**src/rtl/pong_pkg.sv**
```systemverilog
// Shared definitions for the pong match controller: state codes, index
// widths and the small combinational helpers used by the sequencer.
package pong_pkg;

  localparam int STATE_WIDTH = 3;
  localparam int PIDX_WIDTH  = 2;
  localparam int MAX_PLAYERS = 4;

  typedef logic [STATE_WIDTH-1:0] state_t;
  typedef logic [PIDX_WIDTH-1:0]  pidx_t;

  localparam state_t ST_IDLE   = 3'd0;
  localparam state_t ST_SERVE  = 3'd1;
  localparam state_t ST_PLAY   = 3'd2;
  localparam state_t ST_POINT  = 3'd3;
  localparam state_t ST_PAUSED = 3'd4;
  localparam state_t ST_OVER   = 3'd5;

  // Index of the lowest set bit; 0 when the mask is empty.
  function automatic pidx_t lowest_set(input logic [MAX_PLAYERS-1:0] mask);
    pidx_t idx;
    idx = '0;
    for (int i = MAX_PLAYERS - 1; i >= 0; i--) begin
      if (mask[i]) idx = pidx_t'(i);
    end
    return idx;
  endfunction

  // Number of set bits in a player mask.
  function automatic logic [2:0] popcount4(input logic [MAX_PLAYERS-1:0] mask);
    logic [2:0] cnt;
    cnt = '0;
    for (int i = 0; i < MAX_PLAYERS; i++) begin
      cnt = cnt + 3'(mask[i]);
    end
    return cnt;
  endfunction

  // First alive player strictly after cur, searching upward and wrapping
  // within num players. Returns cur unchanged if nobody else is alive.
  function automatic pidx_t next_alive(input logic [MAX_PLAYERS-1:0] alive_mask,
                                       input pidx_t cur, input int num);
    pidx_t res;
    logic  found;
    int    idx;
    res   = cur;
    found = 1'b0;
    for (int k = 1; k <= MAX_PLAYERS; k++) begin
      idx = (int'(cur) + k) % num;
      if (!found && k <= num && alive_mask[idx[1:0]]) begin
        res   = pidx_t'(idx);
        found = 1'b1;
      end
    end
    return res;
  endfunction

endpackage

```
**src/rtl/pong_match_ctrl_if.sv**
```systemverilog
// Bundle of the match controller's game-side signals. The master side
// (collision logic, button synchronizers) drives the events, the slave
// side (the controller) drives the match status back to the painters.
interface pong_match_ctrl_if #(
  parameter int NUM_PLAYERS = 2,
  parameter int LIVES_WIDTH = 3
);
  import pong_pkg::*;

  logic                               en;
  logic                               frame_pulse;
  logic [NUM_PLAYERS-1:0]             btn_action;
  logic                               ball_out;
  logic [PIDX_WIDTH-1:0]              out_player;
  logic                               paddle_hit;
  logic [STATE_WIDTH-1:0]             state;
  logic [NUM_PLAYERS*LIVES_WIDTH-1:0] lives;
  logic [NUM_PLAYERS-1:0]             alive;
  logic [PIDX_WIDTH-1:0]              server;
  logic [3:0]                         speed;
  logic                               ball_reset;
  logic                               ball_release;
  logic [PIDX_WIDTH-1:0]              winner;
  logic                               winner_valid;

  modport master (
    output en, frame_pulse, btn_action, ball_out, out_player, paddle_hit,
    input  state, lives, alive, server, speed, ball_reset, ball_release,
           winner, winner_valid
  );

  modport slave (
    input  en, frame_pulse, btn_action, ball_out, out_player, paddle_hit,
    output state, lives, alive, server, speed, ball_reset, ball_release,
           winner, winner_valid
  );
endinterface

```
**src/rtl/pong_edge_detect.sv**
```systemverilog
// Per-bit rising-edge detector for already-synchronized level inputs.
// The history register holds while disabled so a press made during a
// disabled stretch is still seen once the block is enabled again.
module pong_edge_detect #(
  parameter int WIDTH = 1
) (
  input  logic             clk,
  input  logic             rst,
  input  logic             en,
  input  logic [WIDTH-1:0] din,
  output logic [WIDTH-1:0] rise
);

  logic [WIDTH-1:0] prev_reg;

  // Track the previous sampled level of every bit.
  always_ff @(posedge clk) begin
    if (rst) begin
      prev_reg <= '0;
    end else if (en) begin
      prev_reg <= din;
    end
  end

  assign rise = din & ~prev_reg;

endmodule

```
**src/rtl/pong_match_ctrl.sv**
```systemverilog
// N-player pong match sequencer: owns lives, serve countdown, pause,
// ball speed ramp and winner detection, stepping on frame pulses and
// collision events. All outputs come straight from registers.
module pong_match_ctrl #(
  parameter int NUM_PLAYERS      = 2,
  parameter int LIVES_WIDTH      = 3,
  parameter int START_LIVES      = 3,
  parameter int SERVE_FRAMES     = 60,
  parameter int HITS_PER_SPEEDUP = 4,
  parameter int INIT_SPEED       = 2,
  parameter int MAX_SPEED        = 7
) (
  input  logic              clk,
  input  logic              rst,
  pong_match_ctrl_if.slave  bus
);
  import pong_pkg::*;

  localparam int SC_W = $clog2(SERVE_FRAMES + 1);
  localparam int HC_W = $clog2(HITS_PER_SPEEDUP + 1);

  typedef logic [LIVES_WIDTH-1:0] lives_t;

  localparam lives_t          LIVES_LOAD = lives_t'(START_LIVES);
  localparam lives_t          LIFE_ONE   = lives_t'(1);
  localparam logic [SC_W-1:0] SERVE_LOAD = SC_W'(SERVE_FRAMES);
  localparam logic [HC_W-1:0] HIT_LAST   = HC_W'(HITS_PER_SPEEDUP - 1);
  localparam logic [3:0]      SPEED_INIT = 4'(INIT_SPEED);
  localparam logic [3:0]      SPEED_MAX  = 4'(MAX_SPEED);

  state_t                 state_reg, state_next;
  lives_t                 lives_reg [NUM_PLAYERS];
  lives_t                 lives_next [NUM_PLAYERS];
  logic [NUM_PLAYERS-1:0] alive_reg, alive_next;
  pidx_t                  server_reg, server_next;
  pidx_t                  winner_reg, winner_next;
  logic                   winner_valid_reg, winner_valid_next;
  logic [3:0]             speed_reg, speed_next;
  logic [SC_W-1:0]        serve_cnt_reg, serve_cnt_next;
  logic [HC_W-1:0]        hit_cnt_reg, hit_cnt_next;
  logic                   ball_reset_reg, ball_reset_next;
  logic                   ball_release_reg, ball_release_next;

  logic [NUM_PLAYERS-1:0] press;
  logic [MAX_PLAYERS-1:0] press4;
  logic [MAX_PLAYERS-1:0] alive4;
  logic                   any_press;
  logic                   server_press;
  logic                   out_alive;

  pong_edge_detect #(
    .WIDTH (NUM_PLAYERS)
  ) u_btn_edge (
    .clk  (clk),
    .rst  (rst),
    .en   (bus.en),
    .din  (bus.btn_action),
    .rise (press)
  );

  assign any_press = |press;

  // Widen the per-player masks to the package's fixed four-player view,
  // and pack the lives counters onto the output bus.
  for (genvar gi = 0; gi < MAX_PLAYERS; gi++) begin : g_mask
    if (gi < NUM_PLAYERS) begin : g_used
      assign press4[gi] = press[gi];
      assign alive4[gi] = alive_reg[gi];
      assign bus.lives[gi*LIVES_WIDTH +: LIVES_WIDTH] = lives_reg[gi];
    end else begin : g_unused
      assign press4[gi] = 1'b0;
      assign alive4[gi] = 1'b0;
    end
  end

  // Decode "the server pressed" and "the out-of-bounds player is alive";
  // an out-of-range out_player never matches and so reads as dead.
  always_comb begin
    server_press = 1'b0;
    out_alive    = 1'b0;
    for (int i = 0; i < NUM_PLAYERS; i++) begin
      if (server_reg == pidx_t'(i) && press[i]) server_press = 1'b1;
      if (bus.out_player == pidx_t'(i) && alive_reg[i]) out_alive = 1'b1;
    end
  end

  // Match sequencer: everything holds and pulses drop while disabled.
  always_comb begin
    state_next        = state_reg;
    server_next       = server_reg;
    winner_next       = winner_reg;
    winner_valid_next = winner_valid_reg;
    speed_next        = speed_reg;
    serve_cnt_next    = serve_cnt_reg;
    hit_cnt_next      = hit_cnt_reg;
    ball_reset_next   = 1'b0;
    ball_release_next = 1'b0;
    for (int i = 0; i < NUM_PLAYERS; i++) lives_next[i] = lives_reg[i];

    if (bus.en) begin
      case (state_reg)
        ST_IDLE: begin
          if (any_press) begin
            for (int i = 0; i < NUM_PLAYERS; i++) lives_next[i] = LIVES_LOAD;
            server_next     = lowest_set(press4);
            ball_reset_next = 1'b1;
            serve_cnt_next  = SERVE_LOAD;
            state_next      = ST_SERVE;
          end
        end

        ST_SERVE: begin
          // The server may cut the countdown short with a press.
          if (server_press || (bus.frame_pulse && serve_cnt_reg == SC_W'(1))) begin
            speed_next        = SPEED_INIT;
            hit_cnt_next      = '0;
            ball_release_next = 1'b1;
            state_next        = ST_PLAY;
          end else if (bus.frame_pulse) begin
            serve_cnt_next = serve_cnt_reg - SC_W'(1);
          end
        end

        ST_PLAY: begin
          // A scored point outranks a same-cycle hit or pause press.
          if (bus.ball_out && out_alive) begin
            for (int i = 0; i < NUM_PLAYERS; i++) begin
              if (bus.out_player == pidx_t'(i)) lives_next[i] = lives_reg[i] - LIFE_ONE;
            end
            server_next = bus.out_player;
            state_next  = ST_POINT;
          end else begin
            if (bus.paddle_hit) begin
              if (hit_cnt_reg == HIT_LAST) begin
                hit_cnt_next = '0;
                speed_next   = (speed_reg >= SPEED_MAX) ? SPEED_MAX : speed_reg + 4'd1;
              end else begin
                hit_cnt_next = hit_cnt_reg + HC_W'(1);
              end
            end
            if (any_press) state_next = ST_PAUSED;
          end
        end

        ST_POINT: begin
          // alive_reg already reflects the decrement made on entry.
          if (!alive4[server_reg]) server_next = next_alive(alive4, server_reg, NUM_PLAYERS);
          if (popcount4(alive4) == 3'd1) begin
            winner_next       = lowest_set(alive4);
            winner_valid_next = 1'b1;
            state_next        = ST_OVER;
          end else begin
            ball_reset_next = 1'b1;
            serve_cnt_next  = SERVE_LOAD;
            state_next      = ST_SERVE;
          end
        end

        ST_PAUSED: begin
          if (any_press) state_next = ST_PLAY;
        end

        ST_OVER: begin
          if (any_press) begin
            winner_valid_next = 1'b0;
            state_next        = ST_IDLE;
          end
        end

        default: begin
          state_next = ST_IDLE;
        end
      endcase
    end
  end

  // Alive flags are registered alongside the lives they summarise.
  always_comb begin
    alive_next = '0;
    for (int i = 0; i < NUM_PLAYERS; i++) alive_next[i] = |lives_next[i];
  end

  // State register; reset takes priority over the enable.
  always_ff @(posedge clk) begin
    if (rst) begin
      state_reg        <= ST_IDLE;
      for (int i = 0; i < NUM_PLAYERS; i++) lives_reg[i] <= '0;
      alive_reg        <= '0;
      server_reg       <= '0;
      winner_reg       <= '0;
      winner_valid_reg <= 1'b0;
      speed_reg        <= '0;
      serve_cnt_reg    <= '0;
      hit_cnt_reg      <= '0;
      ball_reset_reg   <= 1'b0;
      ball_release_reg <= 1'b0;
    end else begin
      state_reg        <= state_next;
      for (int i = 0; i < NUM_PLAYERS; i++) lives_reg[i] <= lives_next[i];
      alive_reg        <= alive_next;
      server_reg       <= server_next;
      winner_reg       <= winner_next;
      winner_valid_reg <= winner_valid_next;
      speed_reg        <= speed_next;
      serve_cnt_reg    <= serve_cnt_next;
      hit_cnt_reg      <= hit_cnt_next;
      ball_reset_reg   <= ball_reset_next;
      ball_release_reg <= ball_release_next;
    end
  end

  assign bus.state        = state_reg;
  assign bus.alive        = alive_reg;
  assign bus.server       = server_reg;
  assign bus.speed        = speed_reg;
  assign bus.ball_reset   = ball_reset_reg;
  assign bus.ball_release = ball_release_reg;
  assign bus.winner       = winner_reg;
  assign bus.winner_valid = winner_valid_reg;

endmodule

```
**src/flat_wrapper.sv**
```systemverilog
// flat-port wrapper written by rule: the top's interface ports become plain ports
module pong_match_ctrl_flat import pong_pkg::*;
#(
  parameter int NUM_PLAYERS      = 2,
  parameter int LIVES_WIDTH      = 3,
  parameter int START_LIVES      = 3,
  parameter int SERVE_FRAMES     = 60,
  parameter int HITS_PER_SPEEDUP = 4,
  parameter int INIT_SPEED       = 2,
  parameter int MAX_SPEED        = 7
)
  (clk, rst, bus_en, bus_frame_pulse, bus_btn_action, bus_ball_out, bus_out_player, bus_paddle_hit, bus_state, bus_lives, bus_alive, bus_server, bus_speed, bus_ball_reset, bus_ball_release, bus_winner, bus_winner_valid);
  pong_match_ctrl_if #(.NUM_PLAYERS(NUM_PLAYERS), .LIVES_WIDTH(LIVES_WIDTH)) bus_i ();
  input  logic clk;
  input  logic rst;
  input wire logic [$bits(bus_i.en)-1:0] bus_en;
  input wire logic [$bits(bus_i.frame_pulse)-1:0] bus_frame_pulse;
  input wire logic [$bits(bus_i.btn_action)-1:0] bus_btn_action;
  input wire logic [$bits(bus_i.ball_out)-1:0] bus_ball_out;
  input wire logic [$bits(bus_i.out_player)-1:0] bus_out_player;
  input wire logic [$bits(bus_i.paddle_hit)-1:0] bus_paddle_hit;
  output wire logic [$bits(bus_i.state)-1:0] bus_state;
  output wire logic [$bits(bus_i.lives)-1:0] bus_lives;
  output wire logic [$bits(bus_i.alive)-1:0] bus_alive;
  output wire logic [$bits(bus_i.server)-1:0] bus_server;
  output wire logic [$bits(bus_i.speed)-1:0] bus_speed;
  output wire logic [$bits(bus_i.ball_reset)-1:0] bus_ball_reset;
  output wire logic [$bits(bus_i.ball_release)-1:0] bus_ball_release;
  output wire logic [$bits(bus_i.winner)-1:0] bus_winner;
  output wire logic [$bits(bus_i.winner_valid)-1:0] bus_winner_valid;
  assign bus_i.en = bus_en;
  assign bus_i.frame_pulse = bus_frame_pulse;
  assign bus_i.btn_action = bus_btn_action;
  assign bus_i.ball_out = bus_ball_out;
  assign bus_i.out_player = bus_out_player;
  assign bus_i.paddle_hit = bus_paddle_hit;
  assign bus_state = bus_i.state;
  assign bus_lives = bus_i.lives;
  assign bus_alive = bus_i.alive;
  assign bus_server = bus_i.server;
  assign bus_speed = bus_i.speed;
  assign bus_ball_reset = bus_i.ball_reset;
  assign bus_ball_release = bus_i.ball_release;
  assign bus_winner = bus_i.winner;
  assign bus_winner_valid = bus_i.winner_valid;
  pong_match_ctrl #(.NUM_PLAYERS(NUM_PLAYERS), .LIVES_WIDTH(LIVES_WIDTH), .START_LIVES(START_LIVES), .SERVE_FRAMES(SERVE_FRAMES), .HITS_PER_SPEEDUP(HITS_PER_SPEEDUP), .INIT_SPEED(INIT_SPEED), .MAX_SPEED(MAX_SPEED)) u_core (.clk(clk), .rst(rst), .bus(bus_i));
endmodule
```
**config.mk**
```make
export PLATFORM = ihp-sg13g2
export DESIGN_NAME = pong_match_ctrl_flat
export DESIGN_NICKNAME = d
export VERILOG_FILES = /design/src/rtl/pong_pkg.sv /design/src/rtl/pong_match_ctrl_if.sv /design/src/rtl/pong_edge_detect.sv /design/src/rtl/pong_match_ctrl.sv /design/src/flat_wrapper.sv
export SDC_FILE = /design/constraint.sdc
export NUM_CORES = 1
export LEC_CHECK = 0
export CAP_MARGIN = 0
export CORE_MARGIN = 35
export CORE_UTILIZATION = 30
export CTS_CLUSTER_DIAMETER = 150
export DETAILED_ROUTE_END_ITERATION = 8
export DONT_BUFFER_PORTS = 1
export GPL_TIMING_DRIVEN = 0
export PLACE_DENSITY = 0.47
export REMOVE_ABC_BUFFERS = 1
export SYNTH_ARGS = -nofsm -noshare
export SYNTH_HDL_FRONTEND = slang
export SYNTH_SLANG_ARGS = --single-unit
```
**constraint.sdc**
```tcl
create_clock -name clk -period 2.4 [get_ports clk]
set_clock_uncertainty 0.05 [all_clocks]
set_input_delay 0.12 -clock clk [delete_from_list [all_inputs] [get_ports clk]]
set_output_delay 0.12 -clock clk [all_outputs]
set_load 0.02 [all_outputs]
```
==> results of run 1 <==
[metal layers]
metal,up-vias,wire (um)
Metal2,859,4294
Metal5,-,0
Metal3,27,3991
Metal1,970,-
Metal4,0,139
[cell usage after synthesis, types with 4 or more instances]
| cell | count |
|---|---|
| o21ai_1 | 20 |
| a21oi_1 | 27 |
| buf_8 | 4 |
| inv_1 | 12 |
| or2_1 | 4 |
| nand2_1 | 23 |
| a221oi_1 | 5 |
| and4_1 | 4 |
| buf_1 | 5 |
| nor2b_1 | 10 |
| dfrbpq_1 | 31 |
| nor3_1 | 14 |
| nor2_1 | 18 |
| nand2b_1 | 13 |
| nand3_1 | 6 |
| nand4_1 | 7 |
| and2_1 | 13 |
| nand3b_1 | 5 |
| nor4_1 | 4 |
[power groups by stage]
stage	Sequential, mW	Combinational (mW)	Clock [mW]
2_1_floorplan	0.791	0.129	0
3_3_place_gp	0.810	0.160	0
3_5_place_dp	0.797	0.177	0
4_1_cts	0.789	0.191	0.281
5_1_grt	0.793	0.215	0.305
6_report	0.786	0.193	0.268
[cells by family after synthesis]
| kind of cell | count (synthesis) |
|---|---|
| muxes | 3 |
| and+or+nand+nor | 133 |
| DFF | 31 |
| xor gates and xnor gates | 1 |
| other | 2 |
| AOI/OAI and AO/OA | 58 |
| buffers and inverters | 25 |
[repair_timing]
item / CTS / global route
hold endpoints to repair: 23 / 0
hold buffers: 6 / 0
setup buffers: 0 / 0
[worst max path at each step]
stage          depth (start not counted)                       to  slack [ns]
2_1_floorplan                          6      u_core.bus.speed[2]        1.07
3_3_place_gp                           6  u_core.serve_cnt_reg[5]        0.72
3_5_place_dp                           8      u_core.bus.alive[0]        0.68
4_1_cts                                8      u_core.bus.alive[0]        0.66
5_1_grt                                8  u_core.serve_cnt_reg[3]        0.52
6_report                               8      u_core.bus.alive[0]        0.68
[area by class of cell]
class                   count  share of cell area
clock inverters             1            0.001353
clock buffers               9             0.03248
repair buffers             17             0.04420
tie cells                  33             0.05954
flip-flops and latches     31              0.3775
inverters                  12             0.01624
multi-input cells         195              0.4687
[stage by stage]
stage               area (sq um)  power, mW  worst slack [ns]  std cells    util
detailed placement          3767     0.9747            0.6839        279  0.3224
global placement            3709     0.9699            0.7157        271  0.3174
CTS                         4001      1.261            0.6615        295  0.3424
global route                4023      1.312            0.5209        298  0.3443
floorplan                   3709     0.9199             1.070        271       -
finish                      4023      1.247            0.6752        298  0.3443
[tightest hold or removal path, stage by stage]
cell	delay (ns)
nor2b_1	0.02
o21ai_1	0.06
o21ai_1	0.05
==> metrics.txt, run 1 <==
outcome=complete, no violations; mux contribution to synthesized area=0.01484; number of fill cells in the layout=785; period utilisation layout=0.7187; Antenna Violating Nets Remaining=0; pwr/cell area=309.9 nW/um^2; width of the die=180.6 um; Metal3 Use GR=0.06087; Comb pwr share=0.155; Crit Path Max Fanout=8; die area=32600 sq um; routed vias=1856; number of diodes=0; core area=11680 sq um; Hold Crit Start=rst; max cap viols=0; Vias per Instance=between 6 and 7; crit path cell chain=buf_1 > buf_1 > nor2_1 > and4_1 > and2_1 > a21oi_1 > nor3_1 > or3_1; Final Hold Vio Count=0; clock latency on the worst-skew pair=about 0.23 ns; Tot GR Track Use=0.03529; Worst Path Required=2.46 ns; max-slew violations=0; P_int=0.9580 mW; Yosys reg bits=31; CP Class=register to register; hold path endpoint=u_core.lives_reg[0][3]; area of the multi-input gates=1885 sq um; Fmax=0.5798 GHz; largest family of logic cells by synthesized area=simple AND/OR/NAND/NOR gates; Top delay family on crit path=simple AND/OR/NAND/NOR gates; CTS tree=built; dominant cells by area after synthesis=dfrbpq_1, a21oi_1, o21ai_1; Critical Path Max Stage Delay=0.33 ns; CTS max path bufs=2; Cells on Worst Hold Path=3; post-synthesis sequential area ratio=0.4142; FF-to-FF Start=u_core.bus.state[2]; # port buffers=0; max_slew headroom=0.8912; htree depth=3; arrival time at the worst endpoint=roughly 1.8 ns; Starting Density=0.3138; Startpoint Class=register; Final nets=a little over 300; most frequent cells in the layout=dfrbpq_1, tiehi, a21oi_1, nand2_1, o21ai_1; CP endpoint kind=register; Seq. cell area=1519 sq um; drt pass-1 iters=4; Total Routed Length=8425 um; first-pass GRT wire length=12840 um; Seq pwr share=0.631; Hold Path Class=input port to register; cell area after synthesis=3667 sq um; pins over their fanout limit=0; Area Overhead vs Synth=9.698%; initial antenna violation count=0; initial DRC count=between 90 and 100; compound-cell area share of the yosys netlist=0.1558; DRC viols=0; setup TNS=0 ns; RSZ-0062 raised after global routing=no; Worst Tran Pin Value=0.2728 ns; Net Sw Frac=0.2312; clock root buffer=buf_4; Final Critical Period=1.725 ns; Syn Area/Cell=14.49 sq um; Final setup viols=0; pin count of the biggest net entering global routing=24; post-detail-place hpwl=between 6000 and 7000 um; routed len/inst=28.27 um; Top Ports=32; tap cells=0; layout cell share with drive strength beyond 1=0.05705; clk slew on worst S/H paths=0.04 ns; Clock Power Share=0.215; FF-to-FF End=u_core.bus.alive[0]; xor and xnor fraction of the mapped netlist area=0.003959; area leader, netlist=dfrbpq_1; gr busiest metal=Metal2; Post-Syn Instances=253; Top cell by count, worst path=buf_1; R2R depth=8; warnings from Yosys=1; Global Route Metal4 Usage=0; Inserted Clock Buffers=9; Worst Path Buf+Inv=2; Simple-Gate Fraction of Synth Area=0.3394; gpl congestion=0.4922; R2R setup slack=0.68 ns; Leakage=just under 500 nW; post-cts resize count=0; grt ovf=0; predominant post-synthesis flop cell=dfrbpq_1; Site Rows=28; Psw=around 0.29 mW; vias in the first global route=1883; share of Yosys cell area claimed by the top area cell type=0.4142; VDD IR max=2.434 mV; Yosys cell types=37; clock tree sinks=31; Worst path slowest cell=and4_1; Critical Path Start=u_core.bus.state[2]; GR Layer Usage Metal2=0.08239; Die Y=between 150 and 200 um; final hold slack=0.008555 ns
Power figures use the tool's default switching activity.
==> inputs of run 2 (changes only) <==
==> constraint.sdc (replaced) <==
create_clock -name clk -period 1.59 [get_ports clk]
set_clock_uncertainty 0.05 [all_clocks]
set_input_delay 0.0795 -clock clk [delete_from_list [all_inputs] [get_ports clk]]
set_output_delay 0.0795 -clock clk [all_outputs]
set_load 0.02 [all_outputs]
==> run 2 against run 1 <==
The run now ends with negative hold slack unresolved. Clock power grew 50%. Via count grew 1.7%. First-iteration DRC count grew 4.1%. Worst setup slack lost 0.54 ns. Worst hold slack lost 0.16 ns. Sequential cell count is the same. Critical path depth is the same. Routed wire length shrank 0.89%. Non-clock buffer count grew 12. Combinational power grew 59%. Critical path type unchanged. Largest power group unchanged.
==> metrics.txt, run 2 (synthesis results as in run 1) <==
Metal3 Use GR=0.06014; routed vias=1888; CP endpoint kind=register; CTS max path bufs=2; post-detail-place hpwl=6234 um; tap cells=0; pin count of the biggest net entering global routing=32; Critical Path Max Stage Delay=about 0.27 ns; Total Routed Length=8350 um; routed len/inst=26.94 um; outcome=finished, violations left; CTS hold repair buffers=8; cell count after placement=roughly 280; Final nets=321; Tot GR Track Use=0.03494; Crit Path Max Fanout=8; clock tree sinks=31; Worst path slowest cell=dfrbpq_1; Top Ports=32; VDD IR max=5.329 mV; Vias per Instance=6.090; pwr/cell area=454.8 nW/um^2; CTS tree=built; clk slew on worst S/H paths=~0.040 ns; clock root buffer=buf_4; Antenna Violating Nets Remaining=0; initial antenna violation count=0; period utilisation layout=0.9124; final worst setup slack=0.1393 ns; gr busiest metal=Metal2; Post-Layout Cell Count=310; Worst Tran Pin Value=0.2755 ns; clock latency on the worst-skew pair=0.23 ns; max_slew headroom=0.8901; grt ovf=0; Top cell by count, worst path=buf_2; first-pass GRT wire length=12800 um; most common cell after layout, fill and taps aside=tiehi; Final setup viols=0; vias in the first global route=1902; max-slew violations=0; CP Class=register to register; core area=11680 sq um; htree depth=3; drt pass-1 iters=4; Hold Path Class=input port to register; GR Layer Usage Metal2=0.08173; Global Route Metal4 Usage=0; total chip power=1.899 mW; Startpoint Class=register; max cap viols=0; violated checks=negative hold slack; Final Critical Period=around 1.5 ns; Site Rows=28; gpl congestion=0.4922; Worst Path Required=about 1.7 ns; Inserted Clock Buffers=9; most frequent cells in the layout=tiehi, dfrbpq_1, a21oi_1, nand2_1, o21ai_1; pre-CTS setup slack=-0.1261 ns; final hold slack=-0.1468 ns; Starting Density=0.3138; DRC viols=0; crit path cell chain=buf_2 > nand2b_2 > or2_2 > a21oi_2 > nand3_1 > buf_2 > o21ai_1 > nand2_1; width of the die=approximately 180 um; Area Overhead vs Synth=13.85%; pins over their fanout limit=0; die area=between 30000 and 40000 sq um; layout cell share with drive strength beyond 1=0.1065; number of diodes=0; Die Y=180.6 um; Final Hold Vio Count=21; # port buffers=0; Fmax=about 0.69 GHz; arrival time at the worst endpoint=1.51 ns; Leakage=~480 nW; initial DRC count=101
-- run 2: per-layer routing --
metal   wire length, um  part of all wire
Metal2             4272              0.51
Metal3             3896              0.47
Metal4              157             0.019
Metal5               23            0.0028
-- run 2: cell type report --
| cell class | count | area [sq um] |
|---|---|---|
| Fill cell | 771 | 7510 |
| Multi-Input combinational cell | 195 | 1903 |
| Sequential cell | 31 | 1522 |
| Timing Repair Buffer | 29 | 308.4 |
| Tie cell | 33 | 239.5 |
| Clock buffer | 9 | 130.6 |
| Inverter | 12 | 65.32 |
| Clock inverter | 1 | 5.443 |
-- run 2: critical path, delay by kind of cell, from the launching register on --
| family | cells | cell delay [ns] |
|---|---|---|
| AOI/OAI and AO/OA | 2 | 0.17 |
| buffers and inverters | 2 | 0.30 |
| DFF | 1 | 0.27 |
| and+or+nand+nor | 4 | 0.54 |
-- run 2: what timing repair did --
action                                  CTS  global route
endpoints found under the setup margin   20            19
gates resized for setup                   6            10
setup buffers                             8             5
endpoints found under the hold margin    28            21
pin swaps                                 6             7
-- run 2: where the power goes --
group | internal (mW) | total, mW | switching, mW
sequential | 1.13 | 1.19 | 0.0631
combinational | 0.130 | 0.307 | 0.177
clock | 0.208 | 0.403 | 0.194
-- run 2: path summary, 6_finish.rpt --
path | start | depth (start not counted) | endpoint | slack, ns
worst max-delay path | u_core.bus.state[0] | 8 | u_core.hit_cnt_reg[1] | 0.14
worst min-delay path | rst | 1 | u_core.bus.winner[0] | -0.15
worst max register to register | u_core.bus.state[0] | 8 | u_core.hit_cnt_reg[1] | 0.14
worst min register to register | u_core.serve_cnt_reg[5] | 2 | u_core.serve_cnt_reg[5] | 0.26
-- run 2: stage by stage --
stage / cell area (sq um) / util / setup TNS (ns)
2_1_floorplan: 3709 / - / 0
3_3_place_gp: 3709 / 0.3174 / -0.4474
3_5_place_dp: 3767 / 0.3224 / -0.8669
4_1_cts: 4110 / 0.3517 / 0
5_1_grt: 4175 / 0.3573 / -0.001005
6_report: 4175 / 0.3573 / 0
==> inputs of run 3 (changes only) <==
--- a/config.mk
+++ b/config.mk
@@ -5,6 +5,7 @@
 export SDC_FILE = /design/constraint.sdc
 export NUM_CORES = 1
 export LEC_CHECK = 0
+export ABC_AREA = 1
 export CAP_MARGIN = 0
 export CORE_MARGIN = 35
 export CORE_UTILIZATION = 30
==> run 3 against run 2 <==
The run now ends clean. First-iteration DRC count is 49% lower. Combinational power is 39% higher. Global-route usage about the same. Sequential share of layout area increased by 1.4 points. Count of clock-buffer cells in the layout did not move. Worst setup slack improved by 0.054 ns. Synthesized cell count increased by 10%. Maximum frequency grew 3.9%. Critical path depth increased by 1. Routed wire length decreased by 6.9%. Utilization shrank 0.74 points. Critical path type unchanged. Highest routed layer is now Metal4.
==> metrics.txt, run 3 <==
CTS max path bufs=2; first-pass GRT wire length=about 12000 um; Area Overhead vs Synth=13.31%; outcome=complete, no violations; Starting Density=0.3088; R2R depth=9; CP endpoint kind=register; most frequent cell after synthesis=nand2_1; Hold Crit Start=rst; Hold Path Class=input port to register; Metal3 Use GR=0.05551; final hold slack=0.02002 ns; Site Rows=28; R2R setup slack=0.19 ns; pins over their fanout limit=0; Fmax=~0.72 GHz; Top Ports=32; predominant post-synthesis flop cell=dfrbpq_1; FF-to-FF Start=u_core.bus.state[2]; DRC viols=0; Startpoint Class=register; core area=11480 sq um; Yosys cell types=28; period utilisation layout=0.8782; grt ovf=0; number of diodes=0; die area=31940 sq um; Vias per Instance=5.388; Post-Syn Instances=279; Leakage=472.5 nW; CP Class=register to register; clock tree sinks=31; Worst Path Required=1.65 ns; routed vias=1778; Die Y=178.7 um; Final nets=~340; total chip power=2.103 mW; initial DRC count=52; Metal4 wire length=about 81 um; Global Route Metal4 Usage=0; warnings from Yosys=1; htree depth=3; max cap viols=0; vias in the first global route=1851; GR Layer Usage Metal2=0.08609; post-synthesis sequential area ratio=0.4284; post-detail-place hpwl=6085 um; layout cell share with drive strength beyond 1=0.09394; area leader, netlist=dfrbpq_1; gr busiest metal=Metal2; clk slew on worst S/H paths=0.04 ns; Tot GR Track Use=0.03460; gpl congestion=slightly below 0.5; Total Routed Length=7775 um; arrival time at the worst endpoint=~1.5 ns; Metal3 Wirelength=3557 um; width of the die=178.7 um; Syn Area/Cell=12.71 sq um; routed len/inst=~24 um; dominant cells by area after synthesis=dfrbpq_1, nand2_1, nor2_1; most frequent cells in the layout=nand2_1, nor2_1, inv_1, tiehi, a21oi_1; WL Metal2=slightly above 4000 um; Cells on Worst Hold Path=3; placed cell areas=roughly 3700 sq um; pwr/cell area=523.6 nW/um^2; max-slew violations=0; FF-to-FF End=u_core.bus.alive[1]; most common cell after layout, fill and taps aside=nand2_1; Antenna Violating Nets Remaining=0; initial antenna violation count=0; # port buffers=0; max_slew headroom=0.9000; Final Critical Period=between 1 and 1.5 ns; CTS tree=built; Crit Path Max Fanout=8; share of Yosys cell area claimed by the top area cell type=0.4284; Synth top cells by count=nand2_1, nor2_1, inv_1; RSZ-0062 raised after global routing=no; clock latency on the worst-skew pair=0.23 ns; cell area after synthesis=3545 sq um; Yosys reg bits=31; hold path endpoint=u_core.bus.ball_reset; tap cells=0; Final Cell Area=4017 sq um; drt pass-1 iters=4; Final Hold Vio Count=0; VDD IR max=3.442 mV; Worst Tran Pin Value=0.2508 ns; clock root buffer=buf_4; pin count of the biggest net entering global routing=12; Inserted Clock Buffers=9; Final setup viols=0
-- run 3: cell types whose count changed after synthesis, moves of 5 or more --
cell,previous run,this run
nand2_1,23,58
nand3_1,6,14
nand2b_1,13,1
inv_1,12,36
nand2_2,0,5
nor2_1,18,39
and2_1,13,1
-- run 3: repair_timing --
action	in CTS	in global routing
hold buffers	5	0
hold endpoints to repair	15	0
resized for setup	0	4
setup endpoints to repair	0	20
setup buffers	0	5
-- run 3: routing by layer --
layer	vias up	share of wire
Metal3	12	0.46
Metal4	0	0.010
Metal2	776	0.53
Metal1	990	-
Metal5	-	0
-- run 3: cell type report --
| type | instances | area (sq um) |
|---|---|---|
| timing repair buffer | 15 | 156.0 |
| multi-input combinational | 200 | 1727 |
| inverter | 41 | 235.9 |
| clock inverter | 1 | 5.443 |
| sequential | 31 | 1522 |
| fill | 788 | 7464 |
| tie | 33 | 239.5 |
| clock buffer | 9 | 130.6 |
-- run 3: cells by family after synthesis --
family	count (synthesis)	synth area share
and+or+nand+nor	149	0.3480
AOI/OAI and AO/OA	49	0.1300
other	2	0.004094
xor gates and xnor gates	2	0.008188
buffers and inverters	46	0.08137
DFF	31	0.4284
-- run 3: metrics by stage --
step           TNS, ns  std cells  setup WS [ns]  utilization
6_report             0        330         0.1937       0.3499
5_1_grt              0        330        0.02351       0.3499
4_1_cts              0        324      0.0001942       0.3453
3_5_place_dp         0        309        0.01518       0.3263
3_3_place_gp    -1.442        305        -0.1774       0.3238
2_1_floorplan        0        305         0.2443            -
-- run 3: power by group --
group / total, mW / switching [mW] / internal [mW]
combinational: 0.427 / 0.275 / 0.152
clock: 0.394 / 0.185 / 0.208
sequential: 1.28 / 0.104 / 1.18
total: 2.10 / 0.565 / 1.54
-- run 3: critical path, cell delays in order, from the launching register on --
cell      delay, ns
dfrbpq_1       0.30
nor3_1         0.22
inv_1          0.17
nor2_1         0.24
nor2_1         0.09
nand2_1        0.04
nand2_1        0.05
nand2_1        0.06
nor2_1         0.04
nand2_1        0.03
-- run 3: worst max path at each step --
| stage | from | end | slack [ns] | depth (start not counted) |
|---|---|---|---|---|
| 4_1_cts | u_core.bus.state[1] | u_core.bus.alive[0] | 0.0002 | 10 |
| 2_1_floorplan | u_core.bus.state[1] | u_core.bus.speed[2] | 0.24 | 8 |
| 3_5_place_dp | u_core.bus.state[1] | u_core.bus.alive[0] | 0.02 | 10 |
| 5_1_grt | u_core.bus.state[2] | u_core.serve_cnt_reg[5] | 0.02 | 9 |
| 6_report | u_core.bus.state[2] | u_core.bus.alive[1] | 0.19 | 9 |
| 3_3_place_gp | u_core.bus.state[1] | u_core.bus.speed[0] | -0.18 | 10 |
